--- src/rtl/state_machine_if.sv ---
// Controller/datapath bundle: hand scores and third card in, card-register loads and win lights out.
// Latency: n/a (wiring only).
// Backpressure: none. Loads are level enables sampled by the datapath on the slow clock.
interface state_machine_if;
  logic [3:0] pscore;
  logic [3:0] dscore;
  logic [3:0] pcard3;
  logic       load_pcard1;
  logic       load_pcard2;
  logic       load_pcard3;
  logic       load_dcard1;
  logic       load_dcard2;
  logic       load_dcard3;
  logic       player_win_light;
  logic       dealer_win_light;

  // Controller side
  modport master (
    input  pscore, dscore, pcard3,
    output load_pcard1, load_pcard2, load_pcard3,
    output load_dcard1, load_dcard2, load_dcard3,
    output player_win_light, dealer_win_light
  );

  // Datapath side
  modport slave (
    output pscore, dscore, pcard3,
    input  load_pcard1, load_pcard2, load_pcard3,
    input  load_dcard1, load_dcard2, load_dcard3,
    input  player_win_light, dealer_win_light
  );
endinterface

--- src/rtl/state_machine.sv ---
// Baccarat game-flow controller: deals PC1,DC1,PC2,DC2, applies third-card rules, then latches WIN.
// Latency: one state per slow_clock edge; loads are registered, win lights are combinational in WIN.
// Backpressure: none. The game advances on every edge and WIN holds until resetb.
module state_machine (
  input  logic       slow_clock,
  input  logic       resetb,
  state_machine_if.master bus
);

  typedef enum logic [2:0] {
    PC1 = 3'd0,
    DC1 = 3'd1,
    PC2 = 3'd2,
    DC2 = 3'd3,
    PC3 = 3'd4,
    DC3 = 3'd5,
    WIN = 3'd6
  } state_t;

  state_t     state;
  state_t     state_nxt;
  logic [5:0] loads_q;   // {pcard1, pcard2, pcard3, dcard1, dcard2, dcard3}
  logic       win_q;

  // Baccarat value of the player's third card. Tens, faces and unused codes count 0.
  function automatic logic [3:0] card_value(input logic [3:0] c);
    return (c >= 4'd1 && c <= 4'd9) ? c : 4'd0;
  endfunction

  // Banker third-card rule, given the dealer score and the player third-card value
  function automatic logic dealer_draws(input logic [3:0] ds, input logic [3:0] v);
    logic d;
    d = 1'b0;
    case (ds)
      4'd0, 4'd1, 4'd2: d = 1'b1;
      4'd3:             d = (v != 4'd8);
      4'd4:             d = (v >= 4'd2) && (v <= 4'd7);
      4'd5:             d = (v >= 4'd4) && (v <= 4'd7);
      4'd6:             d = (v >= 4'd6) && (v <= 4'd7);
      default:          d = 1'b0;
    endcase
    return d;
  endfunction

  // Moore load decode. Applied to the next state so the registered loads line up with state.
  function automatic logic [5:0] load_decode(input state_t s);
    logic [5:0] l;
    l = 6'b000000;
    case (s)
      PC1:     l = 6'b100000;
      PC2:     l = 6'b010000;
      PC3:     l = 6'b001000;
      DC1:     l = 6'b000100;
      DC2:     l = 6'b000010;
      DC3:     l = 6'b000001;
      default: l = 6'b000000;
    endcase
    return l;
  endfunction

  // Next-state decision. Scores and pcard3 are taken as seen on the edge leaving DC2/PC3.
  always_comb begin
    state_nxt = PC1;
    case (state)
      PC1: state_nxt = DC1;
      DC1: state_nxt = PC2;
      PC2: state_nxt = DC2;
      DC2: begin
        if (bus.pscore >= 4'd8 || bus.dscore >= 4'd8)
          state_nxt = WIN;
        else if (bus.pscore <= 4'd5)
          state_nxt = PC3;
        else if (bus.dscore <= 4'd5)
          state_nxt = DC3;
        else
          state_nxt = WIN;
      end
      PC3:     state_nxt = dealer_draws(bus.dscore, card_value(bus.pcard3)) ? DC3 : WIN;
      DC3:     state_nxt = WIN;
      WIN:     state_nxt = WIN;
      default: state_nxt = PC1;  // unused code 7 recovers to a fresh game
    endcase
  end

  // State register with registered load enables and WIN flag. Reset restarts the game at PC1.
  always_ff @(posedge slow_clock or negedge resetb) begin
    if (!resetb) begin
      state   <= PC1;
      loads_q <= 6'b100000;
      win_q   <= 1'b0;
    end else begin
      state   <= state_nxt;
      loads_q <= load_decode(state_nxt);
      win_q   <= (state_nxt == WIN);
    end
  end

  assign bus.load_pcard1 = loads_q[5];
  assign bus.load_pcard2 = loads_q[4];
  assign bus.load_pcard3 = loads_q[3];
  assign bus.load_dcard1 = loads_q[2];
  assign bus.load_dcard2 = loads_q[1];
  assign bus.load_dcard3 = loads_q[0];

  // Lights follow the live scores while in WIN. A tie lights both.
  assign bus.player_win_light = win_q && (bus.pscore >= bus.dscore);
  assign bus.dealer_win_light = win_q && (bus.dscore >= bus.pscore);

endmodule

--- src/flat_wrapper.sv ---
// flat-port wrapper written by rule: the top's interface ports become plain ports
module state_machine_flat 
  (slow_clock, resetb, bus_pscore, bus_dscore, bus_pcard3, bus_load_pcard1, bus_load_pcard2, bus_load_pcard3, bus_load_dcard1, bus_load_dcard2, bus_load_dcard3, bus_player_win_light, bus_dealer_win_light);
  state_machine_if bus_i ();
  input  logic slow_clock;
  input  logic resetb;
  input wire logic [$bits(bus_i.pscore)-1:0] bus_pscore;
  input wire logic [$bits(bus_i.dscore)-1:0] bus_dscore;
  input wire logic [$bits(bus_i.pcard3)-1:0] bus_pcard3;
  output wire logic [$bits(bus_i.load_pcard1)-1:0] bus_load_pcard1;
  output wire logic [$bits(bus_i.load_pcard2)-1:0] bus_load_pcard2;
  output wire logic [$bits(bus_i.load_pcard3)-1:0] bus_load_pcard3;
  output wire logic [$bits(bus_i.load_dcard1)-1:0] bus_load_dcard1;
  output wire logic [$bits(bus_i.load_dcard2)-1:0] bus_load_dcard2;
  output wire logic [$bits(bus_i.load_dcard3)-1:0] bus_load_dcard3;
  output wire logic [$bits(bus_i.player_win_light)-1:0] bus_player_win_light;
  output wire logic [$bits(bus_i.dealer_win_light)-1:0] bus_dealer_win_light;
  assign bus_i.pscore = bus_pscore;
  assign bus_i.dscore = bus_dscore;
  assign bus_i.pcard3 = bus_pcard3;
  assign bus_load_pcard1 = bus_i.load_pcard1;
  assign bus_load_pcard2 = bus_i.load_pcard2;
  assign bus_load_pcard3 = bus_i.load_pcard3;
  assign bus_load_dcard1 = bus_i.load_dcard1;
  assign bus_load_dcard2 = bus_i.load_dcard2;
  assign bus_load_dcard3 = bus_i.load_dcard3;
  assign bus_player_win_light = bus_i.player_win_light;
  assign bus_dealer_win_light = bus_i.dealer_win_light;
  state_machine u_core (.slow_clock(slow_clock), .resetb(resetb), .bus(bus_i));
endmodule
--- config.mk ---
export PLATFORM = ihp-sg13g2
export DESIGN_NAME = state_machine_flat
export DESIGN_NICKNAME = d
export VERILOG_FILES = /design/src/rtl/state_machine_if.sv /design/src/rtl/state_machine.sv /design/src/flat_wrapper.sv
export SDC_FILE = /design/constraint.sdc
export NUM_CORES = 1
export LEC_CHECK = 0
export ABC_CLOCK_PERIOD_IN_PS = 2300
export BUFFER_PORTS_ARGS = -buffer_cell sg13g2_buf_2
export CAP_MARGIN = 15
export CORE_AREA = 35 35 98 101
export DETAILED_ROUTE_END_ITERATION = 12
export DIE_AREA = 0 0 133 136
export GPL_TIMING_DRIVEN = 0
export HOLD_SLACK_MARGIN = 0.1
export SETUP_SLACK_MARGIN = 0.4
export SLEW_MARGIN = 30
export SYNTH_ARGS = -nofsm -noshare
export SYNTH_HDL_FRONTEND = slang
export SYNTH_SLANG_ARGS = --single-unit
export TNS_END_PERCENT = 30
--- constraint.sdc ---
create_clock -name slow_clock -period 2.3 [get_ports slow_clock]
set_input_delay 0.345 -clock slow_clock [delete_from_list [all_inputs] [get_ports slow_clock]]
set_output_delay 0.345 -clock slow_clock [all_outputs]
set_load 0.05 [all_outputs]
* Yosys cells after proc, flatten, opt, wreduce, memory -nomap -nowiden
Index checks and enable logic that the tools add are counted.
Word-level totals: memories kept 0, output and inout port bits 8, latch bits 0, register bits 10, bits in read-only memories 0, bits in writable memories 0, bits of input ports 14
Operators by class: shifts and indexed selects 0, muxes and demuxes 9, divide/modulo/power cells 0, add/subtract/negate cells 0, multiply operators 0, reductions and logical operators 12, bitwise gates (word level) 0, order comparisons 12, eq/ne operators 19
Operators with widths (count):
- $pmux 6 s6 | 1
- $eq 3x3->1 const B | 6
- $pmux 3 s6 | 1
- $eq 3x2->1 const B | 4
- $eq 4x3->1 const B | 3
- $le 4x3->1 const B | 3
- $eq 4x2->1 const B | 2
- $ge 4x3->1 const B | 2
- $ge 4x4->1 | 2
- $ge 4x4->1 const B | 2
- $eq 3x1->1 const B | 2
- $logic_and 1x1->1 | 6
- $logic_not 3->1 | 2
- $mux 3 | 2
- $pmux 1 s5 | 1
- $eq 4x1->1 const B | 1
- $ge 4x1->1 const B | 1
- $ge 4x2->1 const B | 1
- $le 4x4->1 const B | 1
- $logic_not 4->1 | 1
- $mux 2 | 2
- $mux 4 | 1
- $ne 4x4->1 const B | 1
- $reduce_or 3->1 | 1
- other kinds (3) | 3

* Logic depth before layout (Yosys ltp)
Gate-level depths: netlist of the first run.
word-level depth 11, mapped depth 5, mapped depth without buffers 4

* Least setup slack after synthesis of the first run
No wires, ideal clock.
path type input port to output port, start input bus_dscore[2], end output bus_dealer_win_light, slack 1015 ps, arrival time 940 ps, buffers on the path 0, stages on the path 4, required time 1955 ps, path through nor2b_1 -> a21oi_1 -> o21ai_1 -> nor2b_1
Between the ends: cells in the longest elaborated chain, start to end 2
Ends and longest elaborated chain:
- start: declaration | line flat_wrapper.sv:8 | input wire logic [$bits(bus_i.dscore)-1:0] bus_dscore;
- $ge 4x4->1 | line state_machine.sv:107 | assign bus.dealer_win_light = win_q && (bus.dscore >= bus.pscore);
- $logic_and 1x1->1 | line state_machine.sv:107
- end: declaration | line flat_wrapper.sv:17 | output wire logic [$bits(bus_i.dealer_win_light)-1:0] bus_dealer_win_light;
No other way between the ends.

* Worst setup path in the final report of the first run
start input bus_dscore[3], end output bus_dealer_win_light
Same word-level chain as after synthesis.

==> flow_summary_export.csv, run 1 <==
group,metric,value,unit
timing,fin_setup_tns,0,ns
timing,relative_slew_slack,89.3,%
detailed_routing,dr_total_vias,521,
detailed_routing,routedWlPerCell,24.1,um
timing,min_period_over_period,57.8,%
timing,fmaxAchievable,753,MHz
timing,final_period_minus_worst_setup_slack,1.33,ns
clock_tree,cts_root_buffer,"sg13g2_buf_2",
global_routing,gr-total-overflow,0,
yosys,mappedNetlistNets,85,
detailed_routing,antenna_violating_nets_post_route,0,
setup_path,critical_path.most_common_cell,"sg13g2_buf_2",
final_layout,area_growth_synth_to_finish,22.8,%
floorplan,design.portCount,22,
global_routing,metal2_usage,3.88,%
timing,timing.hold.ws,0.343,ns
timing,finalHoldViolations,0,
status,outcome,"complete, no violations",
setup_path,timing.critical_path.to_type,"primary output",
setup_path,critical_path.n_buffers_inverters,2,
timing,grt_setup_unrepaired,"false",
yosys,synth_seq_cells,10,
global_routing,gr-usage-metal4,0,%
floorplan,die_h,136,um
setup_path,slowest_library_cell_on_the_worst_path,"sg13g2_nand4_1",
timing,setup_viol,0,
clock_tree,clkSinkCount,10,
global_routing,busiest_layer,"Metal2",
yosys,post_synthesis_instance_total,71,
clock_tree,tritoncts_clock_tree,"done",
placement,post-place-cells,95,
placement,hpwl,2040,um
power,ir_worst_vdd,2.48,mV
floorplan,start_util,27.7,%
global_routing,grt.total_usage,1.81,%
global_routing,global_route.usage.metal3,3.40,%
floorplan,taps,0,
clock_tree,ctsLongestPathBuffers,2,
yosys,ys_types,20,
global_routing,grt_pass1_wl,3470,um
final_layout,mostFrequentLayoutCells,"sg13g2_buf_2, sg13g2_dfrbpq_1, sg13g2_a21oi_1",
setup_path,criticalPathCategory,"in -> out",
final_layout,multi_input_comb_area,494,um^2
setup_path,slowest_delay,0.15,ns
timing,clock_skew,0.00316,ns
final_layout,layout.cells.most_common,"sg13g2_buf_2",
detailed_routing,first_pass_iters,2,
setup_path,setup.worst_path.start_class,"input port",
floorplan,die-width,133,um
clock_tree,clk_pin_slew,0.05,ns
setup_path,timing.critical_path.cells,"buf_2 > xnor2_1 > nand4_1 > o21ai_1 > nor2b_1 > buf_2",
yosys,seq_area_frac_synth,46.6,%
final_layout,final_layout_size_suffix_gt1_share,26.5,%
global_routing,grt_max_degree,9,
power,pd_cells,496,nW/um^2
clock_tree,worst_skew_pair.late_latency,0.16,ns
yosys,syn_area,1050,um^2
detailed_routing,routed_via_density,5.32,
clock_tree,numCtsBuffers,3,
final_layout,final-instance-count-excl-fill,98,
detailed_routing,drc,0,
setup_path,timing.critical_path.max_delay_family,"buffers and inverters",
floorplan,core.rowCount,16,
worst_hold_path,hold_removal_path_class,"reg -> reg",
placement,buffer_ports.inserted,21,
timing,timing_worst_slew_pin_value,0.269,ns
clock_tree,cts-hold-fix-buffers,0,
detailed_routing,initialDrtViolationCount,24,
yosys,synthesis.area_per_instance,14.8,um^2
timing,fanout_violations,0,
yosys,synth_top_cell_by_area,"sg13g2_dfrbpq_1",
clock_tree,htree_num_levels,1,
clock_tree,postCtsSetupBuffers,0,
setup_path,arrival,0.98,ns
detailed_routing,routed_wirelength,2360,um
yosys,ys_top_cells_by_area,"sg13g2_dfrbpq_1, sg13g2_a21oi_1, sg13g2_nand2b_1",
yosys,synth_largest_type_area_fraction,46.6,%
setup_path,critPathRequiredTime,1.96,ns
setup_path,maximum_fanout_along_the_worst_path,6,
final_layout,filler_cell_count,267,
final_layout,ff_latch_area,490,um^2
clock_tree,cts-resized-gates,0,
floorplan,floorplan.core_area,3800,um^2
global_routing,grt_antenna_before_repair,0,
timing,timing_max_transition_violations_final,0,
final_layout,total_inserted_antenna_cells,0,
floorplan,die_area,18100,um^2
flow_run,drv_cap,0,
power,power_leakage,0.160,uW
global_routing,grt_pass1_vias,552,
final_layout,final_nets,114,
placement,place.gp.congestion,0.483,
yosys,ys.warnings.count,1,
synth_stat cells (all sizes together):
library cell  number
inv                7
nor2               5
nor3               3
nand4              2
o21ai              4
nor2b              6
and2               2
nor4               2
xnor2              3
nand3              1
a21o               2
nand2              5
a221oi             1
dfrbpq            10
or2                1
a21oi              8
buf                2
nand2b             7
stage by stage:
| step | power (uW) | util (%) | instance area, um^2 | setup WS [ns] |
|---|---|---|---|---|
| 3_5_place_dp | 591 | 33.3 | 1260 | 0.960 |
| 3_3_place_gp | 577 | 32.7 | 1240 | 0.965 |
| 2_1_floorplan | 511 | - | 1050 | 1.01 |
| 6_report | 641 | 34.0 | 1290 | 0.972 |
| 4_1_cts | 648 | 34.0 | 1290 | 0.958 |
| 5_1_grt | 677 | 34.0 | 1290 | 0.884 |
flip-flops by register name, indices dropped and copies added (netlist names):
name and flops:
u_core.loads_q 6, u_core.state 3, u_core.win_q 1
worst min-delay path: stages, from the launching register on:
cell and delay, ns:
sg13g2_dfrbpq_1 0.18, sg13g2_buf_1 0.09, sg13g2_nor3_1 0.05
logic make-up after synthesis:
| group | Yosys count | synth area share (%) |
|---|---|---|
| buf+inv | 9 | 6.55 |
| simple gates | 34 | 28.6 |
| flops | 10 | 46.6 |
| compound gates | 15 | 14.1 |
| xor+xnor | 3 | 4.14 |
power by group:
part	switching, uW	internal (uW)
clock network	33.2	25.9
registers	17.6	320
logic	153	91.5
total	203	437
routing by layer:
metal	wire (um)	share of wire, %
Metal4	0	0
Metal2	1130	48
Metal3	1230	52
Metal5	0	0
worst paths after layout:
| check | start | to | cells after the start | slack [ns] |
|---|---|---|---|---|
| max in group asynchronous | resetb | u_core.loads_q[4] | 2 | 1.66 |
| worst max register to register | u_core.state[0] | u_core.loads_q[0] | 6 | 1.24 |
| min in group asynchronous | resetb | u_core.state[1] | 1 | 0.37 |
| worst min-delay path | u_core.state[2] | u_core.loads_q[4] | 2 | 0.34 |
| worst max-delay path | bus_dscore[3] | bus_dealer_win_light | 6 | 0.97 |
| worst min register to register | u_core.state[2] | u_core.loads_q[4] | 2 | 0.34 |
final cells by class:
class / count / area share, %
inverter: 7 / 2.95
multi-input combinational: 52 / 38.2
timing repair buffer: 24 / 16.4
sequential: 10 / 37.9
clock buffer: 3 / 2.11
buffer: 2 / 2.39
Power figures use the tool's default switching activity.
==> inputs of run 2 (changes only) <==
ABC_CLOCK_PERIOD_IN_PS = 1300   (was 2300)
clock period = 1.3 ns   (was 2.3 ns; I/O delays follow)
==> run 2 against run 1 <==
- utilization is 5.6 points higher
- register-to-register slack worse by 0.88 ns
- global-route usage up 0.061 points
- non-clock buffer count increased by 4
- via count is 5.8% higher
- sequential share of layout area is 5.4 points lower
- clock power up 76%
- critical path depth did not move
- design area up 16%
- critical endpoint unchanged
- largest cell class unchanged
==> flow_summary_export.csv, run 2 (synthesis results as in run 1) <==
group,metric,value,unit
timing,timing_max_transition_violations_final,0,
detailed_routing,metal2_wl,1130,um
clock_tree,worst_skew_pair.late_latency,0.16,ns
final_layout,final_nets,118,
final_layout,largest_registers,"u_core.loads_q x6, u_core.state x3, u_core.win_q x1",
clock_tree,clk_pin_slew,0.05,ns
timing,min_period_over_period,75.3,%
setup_path,worst-r2r-setup-slack,0.36,ns
detailed_routing,dr_total_vias,551,
setup_path,timing.critical_path.to_type,"primary output",
clock_tree,ctsLongestPathBuffers,2,
setup_path,setup.worst_path.end,"bus_dealer_win_light",
placement,place.gp.congestion,0.485,
final_layout,summed_area_of_non_filler_cells_in_the_final_layout,1500,um^2
floorplan,core.rowCount,16,
detailed_routing,first_pass_iters,3,
power,p_switching,366,uW
setup_path,critical_path.startpoint,"bus_pscore[1]",
power,power_switching_share,30.8,%
clock_tree,htree_num_levels,1,
flow_run,drv_cap,0,
setup_path,worst_r2r_endpoint,"u_core.loads_q[0]",
detailed_routing,initialDrtViolationCount,24,
setup_path,timing.rr.start,"u_core.state[0]",
final_layout,filler_cell_count,243,
detailed_routing,metal4_wirelength,5,um
timing,grt_setup_unrepaired,"true",
final_layout,mostFrequentLayoutCells,"sg13g2_buf_2, sg13g2_dfrbpq_1, sg13g2_a21oi_1",
power,pwr-share-seq,50.5,%
floorplan,design.portCount,22,
power,power_leakage,0.156,uW
placement,buffer_ports.inserted,21,
final_layout,largest_register_ff_count,6,
status,outcome,"complete, no violations",
final_layout,largest_register,"u_core.loads_q",
global_routing,grt_max_degree,9,
clock_tree,numCtsBuffers,3,
detailed_routing,drc,0,
setup_path,critPathRequiredTime,1.11,ns
placement,hpwl,1970,um
detailed_routing,routedWlPerCell,23.6,um
timing,relative_slew_slack,91.9,%
floorplan,die_h,136,um
clock_tree,clkSinkCount,10,
final_layout,layout.cells.most_common,"sg13g2_buf_2",
setup_path,arrival,0.78,ns
floorplan,start_util,27.7,%
timing,timing_worst_slew_pin_value,0.203,ns
detailed_routing,antenna_violating_nets_post_route,0,
timing,final_period_minus_worst_setup_slack,0.979,ns
global_routing,grt_antenna_before_repair,0,
timing,clock_skew,0.00300,ns
clock_tree,cts_root_buffer,"sg13g2_buf_2",
timing,fin_setup_tns,0,ns
setup_path,maximum_fanout_along_the_worst_path,4,
timing,setup_viol,0,
global_routing,grt_pass1_vias,577,
placement,total_cell_area_at_the_placement_stage,1270,um^2
final_layout,final_util,39.6,%
detailed_routing,routed_via_density,5.40,
final_layout,area_growth_synth_to_finish,42.9,%
setup_path,criticalPathCategory,"in -> out",
clock_tree,cts-hold-fix-buffers,0,
floorplan,die-width,133,um
setup_path,r2r.worst_path.cells,7,
final_layout,total_inserted_antenna_cells,0,
global_routing,grt.total_usage,1.87,%
setup_path,setup.worst_path.start_class,"input port",
power,pd_cells,789,nW/um^2
power,ir_worst_vdd,2.43,mV
final_layout,final_layout_size_suffix_gt1_share,29.4,%
global_routing,gr-total-overflow,0,
timing,finalHoldViolations,0,
power,combinationalPowerShare,40.8,%
power,p_int,820,uW
floorplan,floorplan.core_area,3800,um^2
floorplan,die_area,18100,um^2
global_routing,grt_pass1_wl,3640,um
worst_hold_path,hold_removal_path_class,"in -> reg",
timing,fmaxAchievable,1020,MHz
detailed_routing,dr_wl_metal3,1270,um
detailed_routing,routed_wirelength,2400,um
power,clock_power_share,8.8,%
timing,fanout_violations,0,
clock_tree,tritoncts_clock_tree,"done",
floorplan,taps,0,
## run 2: changes by cell type in the layout (fill, tap and decap cells not counted), moves of 2 or more
cell | previous run | this run
sg13g2_buf_1 | 4 | 6
sg13g2_buf_2 | 24 | 18
sg13g2_buf_8 | 1 | 5
sg13g2_buf_16 | 0 | 3
## run 2: stage by stage
step	total power (uW)	hold slack, ns	std cells	worst slack [ns]
floorplan	908	0.255	71	0.322
global placement	1020	0.327	92	0.244
detailed placement	1040	0.322	95	0.241
CTS	1190	0.166	99	0.319
global route	1250	0.158	102	0.247
finish	1190	0.164	102	0.321
## run 2: repair_timing
action,in CTS,in global routing
resized for setup,14,2
setup buffers,1,3
pin swaps,5,3
setup endpoints to repair,7,7
## run 2: worst min path at each step
stage | start | to | slack [ns] | cells after the start
after floorplan | bus_dscore[3] | u_core.loads_q[3] | 0.26 | 1
after global placement | u_core.state[0] | u_core.loads_q[1] | 0.33 | 2
after detailed placement | u_core.state[2] | u_core.loads_q[1] | 0.32 | 2
after CTS | bus_pscore[3] | u_core.loads_q[3] | 0.17 | 2
after global routing | bus_pscore[3] | u_core.loads_q[3] | 0.16 | 2
final | bus_pscore[3] | u_core.loads_q[3] | 0.16 | 2
## run 2: per-layer routing
| metal | GRT usage [%] | share of wire [%] | vias to the layer above |
|---|---|---|---|
| Metal3 | 3.48 | 53 | 4 |
| Metal2 | 4.06 | 47 | 242 |
| Metal5 | 0 | 0 | - |
| Metal1 | - | - | 305 |
| Metal4 | 0 | 0.21 | 0 |
## run 2: layout make-up
cell class                      instances  area (um^2)  area share (%)
Buffer                                  2         30.8            2.05
Clock buffer                            3         27.2            1.81
Sequential cell                        10          490            32.6
Timing Repair Buffer                   28          417            27.7
Multi-Input combinational cell         52          501            33.3
Inverter                                7         38.1            2.53
## run 2: power groups by stage
stage	combinational (uW)	sequential [uW]	clock, uW
final	484	599	104
after global routing	528	605	120
after CTS	484	598	107
after detailed placement	439	604	0
after global placement	420	604	0
after floorplan	239	669	0
## run 2: worst max-delay path, cell delays in order
cell,delay (ns)
sg13g2_buf_16,0.05
sg13g2_xnor2_1,0.08
sg13g2_nand4_1,0.16
sg13g2_o21ai_1,0.15
sg13g2_nor2b_2,0.06
sg13g2_buf_8,0.09
==> inputs of run 3 (changes only) <==
ABC_CLOCK_PERIOD_IN_PS = 900   (was 1300)
clock period = 0.9 ns   (was 1.3 ns; I/O delays follow)
==> run 3 against run 2 <==
- routed wire length is 14% higher
- largest power group is now combinational cells
- flip-flop and latch count stayed put
- register-to-register slack worse by 0.38 ns
- clock power is 40% higher
- via count is 2.4% higher
- design area is 18% higher
- the flow now finishes with violations (negative setup slack)
- combinational power is 110% higher
==> flow_summary_export.csv, run 3 (synthesis results as in run 1) <==
group,metric,value,unit
status,outcome,"finished with violations",
status,failing_checks,"negative setup slack",
final_layout,area_growth_synth_to_finish,69.0,%
placement,post-place-cells,95,
final_layout,layout.cells.most_common,"sg13g2_buf_1",
power,power_leakage,0.145,uW
clock_tree,ctsLongestPathBuffers,2,
global_routing,gr-total-overflow,0,
timing,finalHoldViolations,0,
detailed_routing,routedWlPerCell,25.3,um
clock_tree,htree_num_levels,1,
detailed_routing,initialDrtViolationCount,28,
setup_path,timing.critical_path.to_type,"flip-flop",
power,ir_worst_vdd,3.50,mV
global_routing,grt.total_usage,2.06,%
timing,fanout_violations,0,
timing,final_period_minus_worst_setup_slack,0.920,ns
flow_run,drv_cap,0,
timing,fmaxAchievable,1090,MHz
power,pd_cells,1160,nW/um^2
floorplan,design.portCount,22,
final_layout,final_nets,124,
detailed_routing,antenna_violating_nets_post_route,0,
detailed_routing,routed_via_density,5.22,
worst_hold_path,hold_removal_path_class,"in -> reg",
timing,setup_ws,-0.0205,ns
floorplan,die_h,136,um
floorplan,start_util,27.7,%
global_routing,grt_pass1_wl,3960,um
clock_tree,tritoncts_clock_tree,"done",
clock_tree,clk_pin_slew,0.05,ns
clock_tree,numCtsBuffers,3,
timing,fin_setup_tns,-0.0484,ns
final_layout,final_layout_size_suffix_gt1_share,38.0,%
detailed_routing,drc,0,
timing,timing_max_transition_violations_final,0,
setup_path,worst-r2r-setup-slack,-0.02,ns
floorplan,taps,0,
final_layout,largest_register_ff_count,6,
placement,place.gp.congestion,0.494,
global_routing,grt_pass1_vias,589,
detailed_routing,first_pass_iters,3,
floorplan,floorplan.core_area,3800,um^2
clock_tree,worst_skew_pair.late_latency,0.15,ns
global_routing,grt_antenna_before_repair,0,
placement,buffer_ports.inserted,21,
timing,timing_worst_slew_pin_value,0.263,ns
setup_path,maximum_fanout_along_the_worst_path,4,
detailed_routing,dr_total_vias,564,
final_layout,mostFrequentLayoutCells,"sg13g2_buf_1, sg13g2_buf_8, sg13g2_buf_2",
timing,clock_skew,0.00160,ns
floorplan,core.rowCount,16,
floorplan,die-width,133,um
placement,hpwl,2060,um
clock_tree,clkSinkCount,10,
placement,total_cell_area_at_the_placement_stage,1280,um^2
timing,grt_setup_unrepaired,"true",
setup_path,critPathRequiredTime,0.94,ns
global_routing,grt_max_degree,9,
setup_path,criticalPathCategory,"reg -> reg",
final_layout,total_inserted_antenna_cells,0,
final_layout,largest_registers,"u_core.loads_q x6, u_core.state x3, u_core.win_q x1",
final_layout,largest_register,"u_core.loads_q",
clock_tree,cts_root_buffer,"sg13g2_buf_2",
final_layout,summed_area_of_non_filler_cells_in_the_final_layout,1780,um^2
detailed_routing,routed_wirelength,2740,um
timing,relative_slew_slack,89.5,%
floorplan,die_area,18100,um^2
setup_path,setup.worst_path.start_class,"flip-flop",
final_layout,multi_input_comb_area,543,um^2
final_layout,filler_cell_count,223,
timing,setup_viol,3,
timing,min_period_over_period,102,%
setup_path,arrival,0.96,ns
final_layout,ff_latch_area,495,um^2
final_layout,final_util,46.8,%
final_layout,final-instance-count-excl-fill,108,
[run 3: cell types whose count changed in the layout (fill, tap and decap cells not counted), moves of 3 or more]
cell,before,now
sg13g2_a21oi_1,8,5
sg13g2_a21oi_2,0,3
sg13g2_buf_1,6,12
sg13g2_buf_16,3,6
sg13g2_buf_2,18,10
sg13g2_buf_8,5,10
sg13g2_dfrbpq_1,10,7
sg13g2_dfrbpq_2,0,3
[run 3: layout make-up]
class                   instances  area share [%]
flip-flops and latches         10            27.9
plain buffers                   2            1.73
clock buffers                   3            1.53
inverters                       7            2.24
repair buffers                 34            36.1
multi-input cells              52            30.5
[run 3: stage by stage]
stage                     worst slack, ns  hold slack (ns)  power (uW)
after floorplan                     0.129            0.195        1320
after global placement            -0.0807            0.310        1490
after detailed placement           -0.102            0.310        1520
after CTS                        -0.00111           0.0995        2000
after global routing              -0.0766           0.0846        2150
final                             -0.0205           0.0941        2060
[run 3: metal layers]
metal   GRT usage [%]  wire length [um]  vias to the layer above
Metal1              -                 -                      319
Metal4              0                18                        0
Metal3           3.46              1260                        6
Metal2           4.94              1460                      239
Metal5              0                 0                        -
[run 3: timing repair]
item | 4_1_cts | 5_1_grt
setup buffers | 10 | 0
setup endpoints to repair | 18 | 18
hold endpoints to repair | 1 | 1
pin swaps | 11 | 8
resized for setup | 36 | 9
[run 3: critical path, stage by stage (launching register included)]
cell,delay (ns)
sg13g2_dfrbpq_1,0.19
sg13g2_buf_8,0.08
sg13g2_buf_16,0.07
sg13g2_nor2_2,0.05
sg13g2_nand2b_1,0.06
sg13g2_a221oi_1,0.19
sg13g2_buf_1,0.14
sg13g2_a21oi_1,0.03
[run 3: path summary, 6_finish.rpt]
path,from,end,cells past startpoint
worst min-delay path,bus_pscore[3],u_core.loads_q[3],2
min in group asynchronous,resetb,u_core.state[1],1
max in group asynchronous,resetb,u_core.loads_q[1],2
worst max register to register,u_core.state[0],u_core.win_q,7
worst min register to register,u_core.state[1],u_core.loads_q[4],1
worst max-delay path,u_core.state[0],u_core.win_q,7
[run 3: power by group]
group | switching, uW | internal (uW)
combinational | 467 | 548
sequential | 66.4 | 829
clock | 79.8 | 66.0
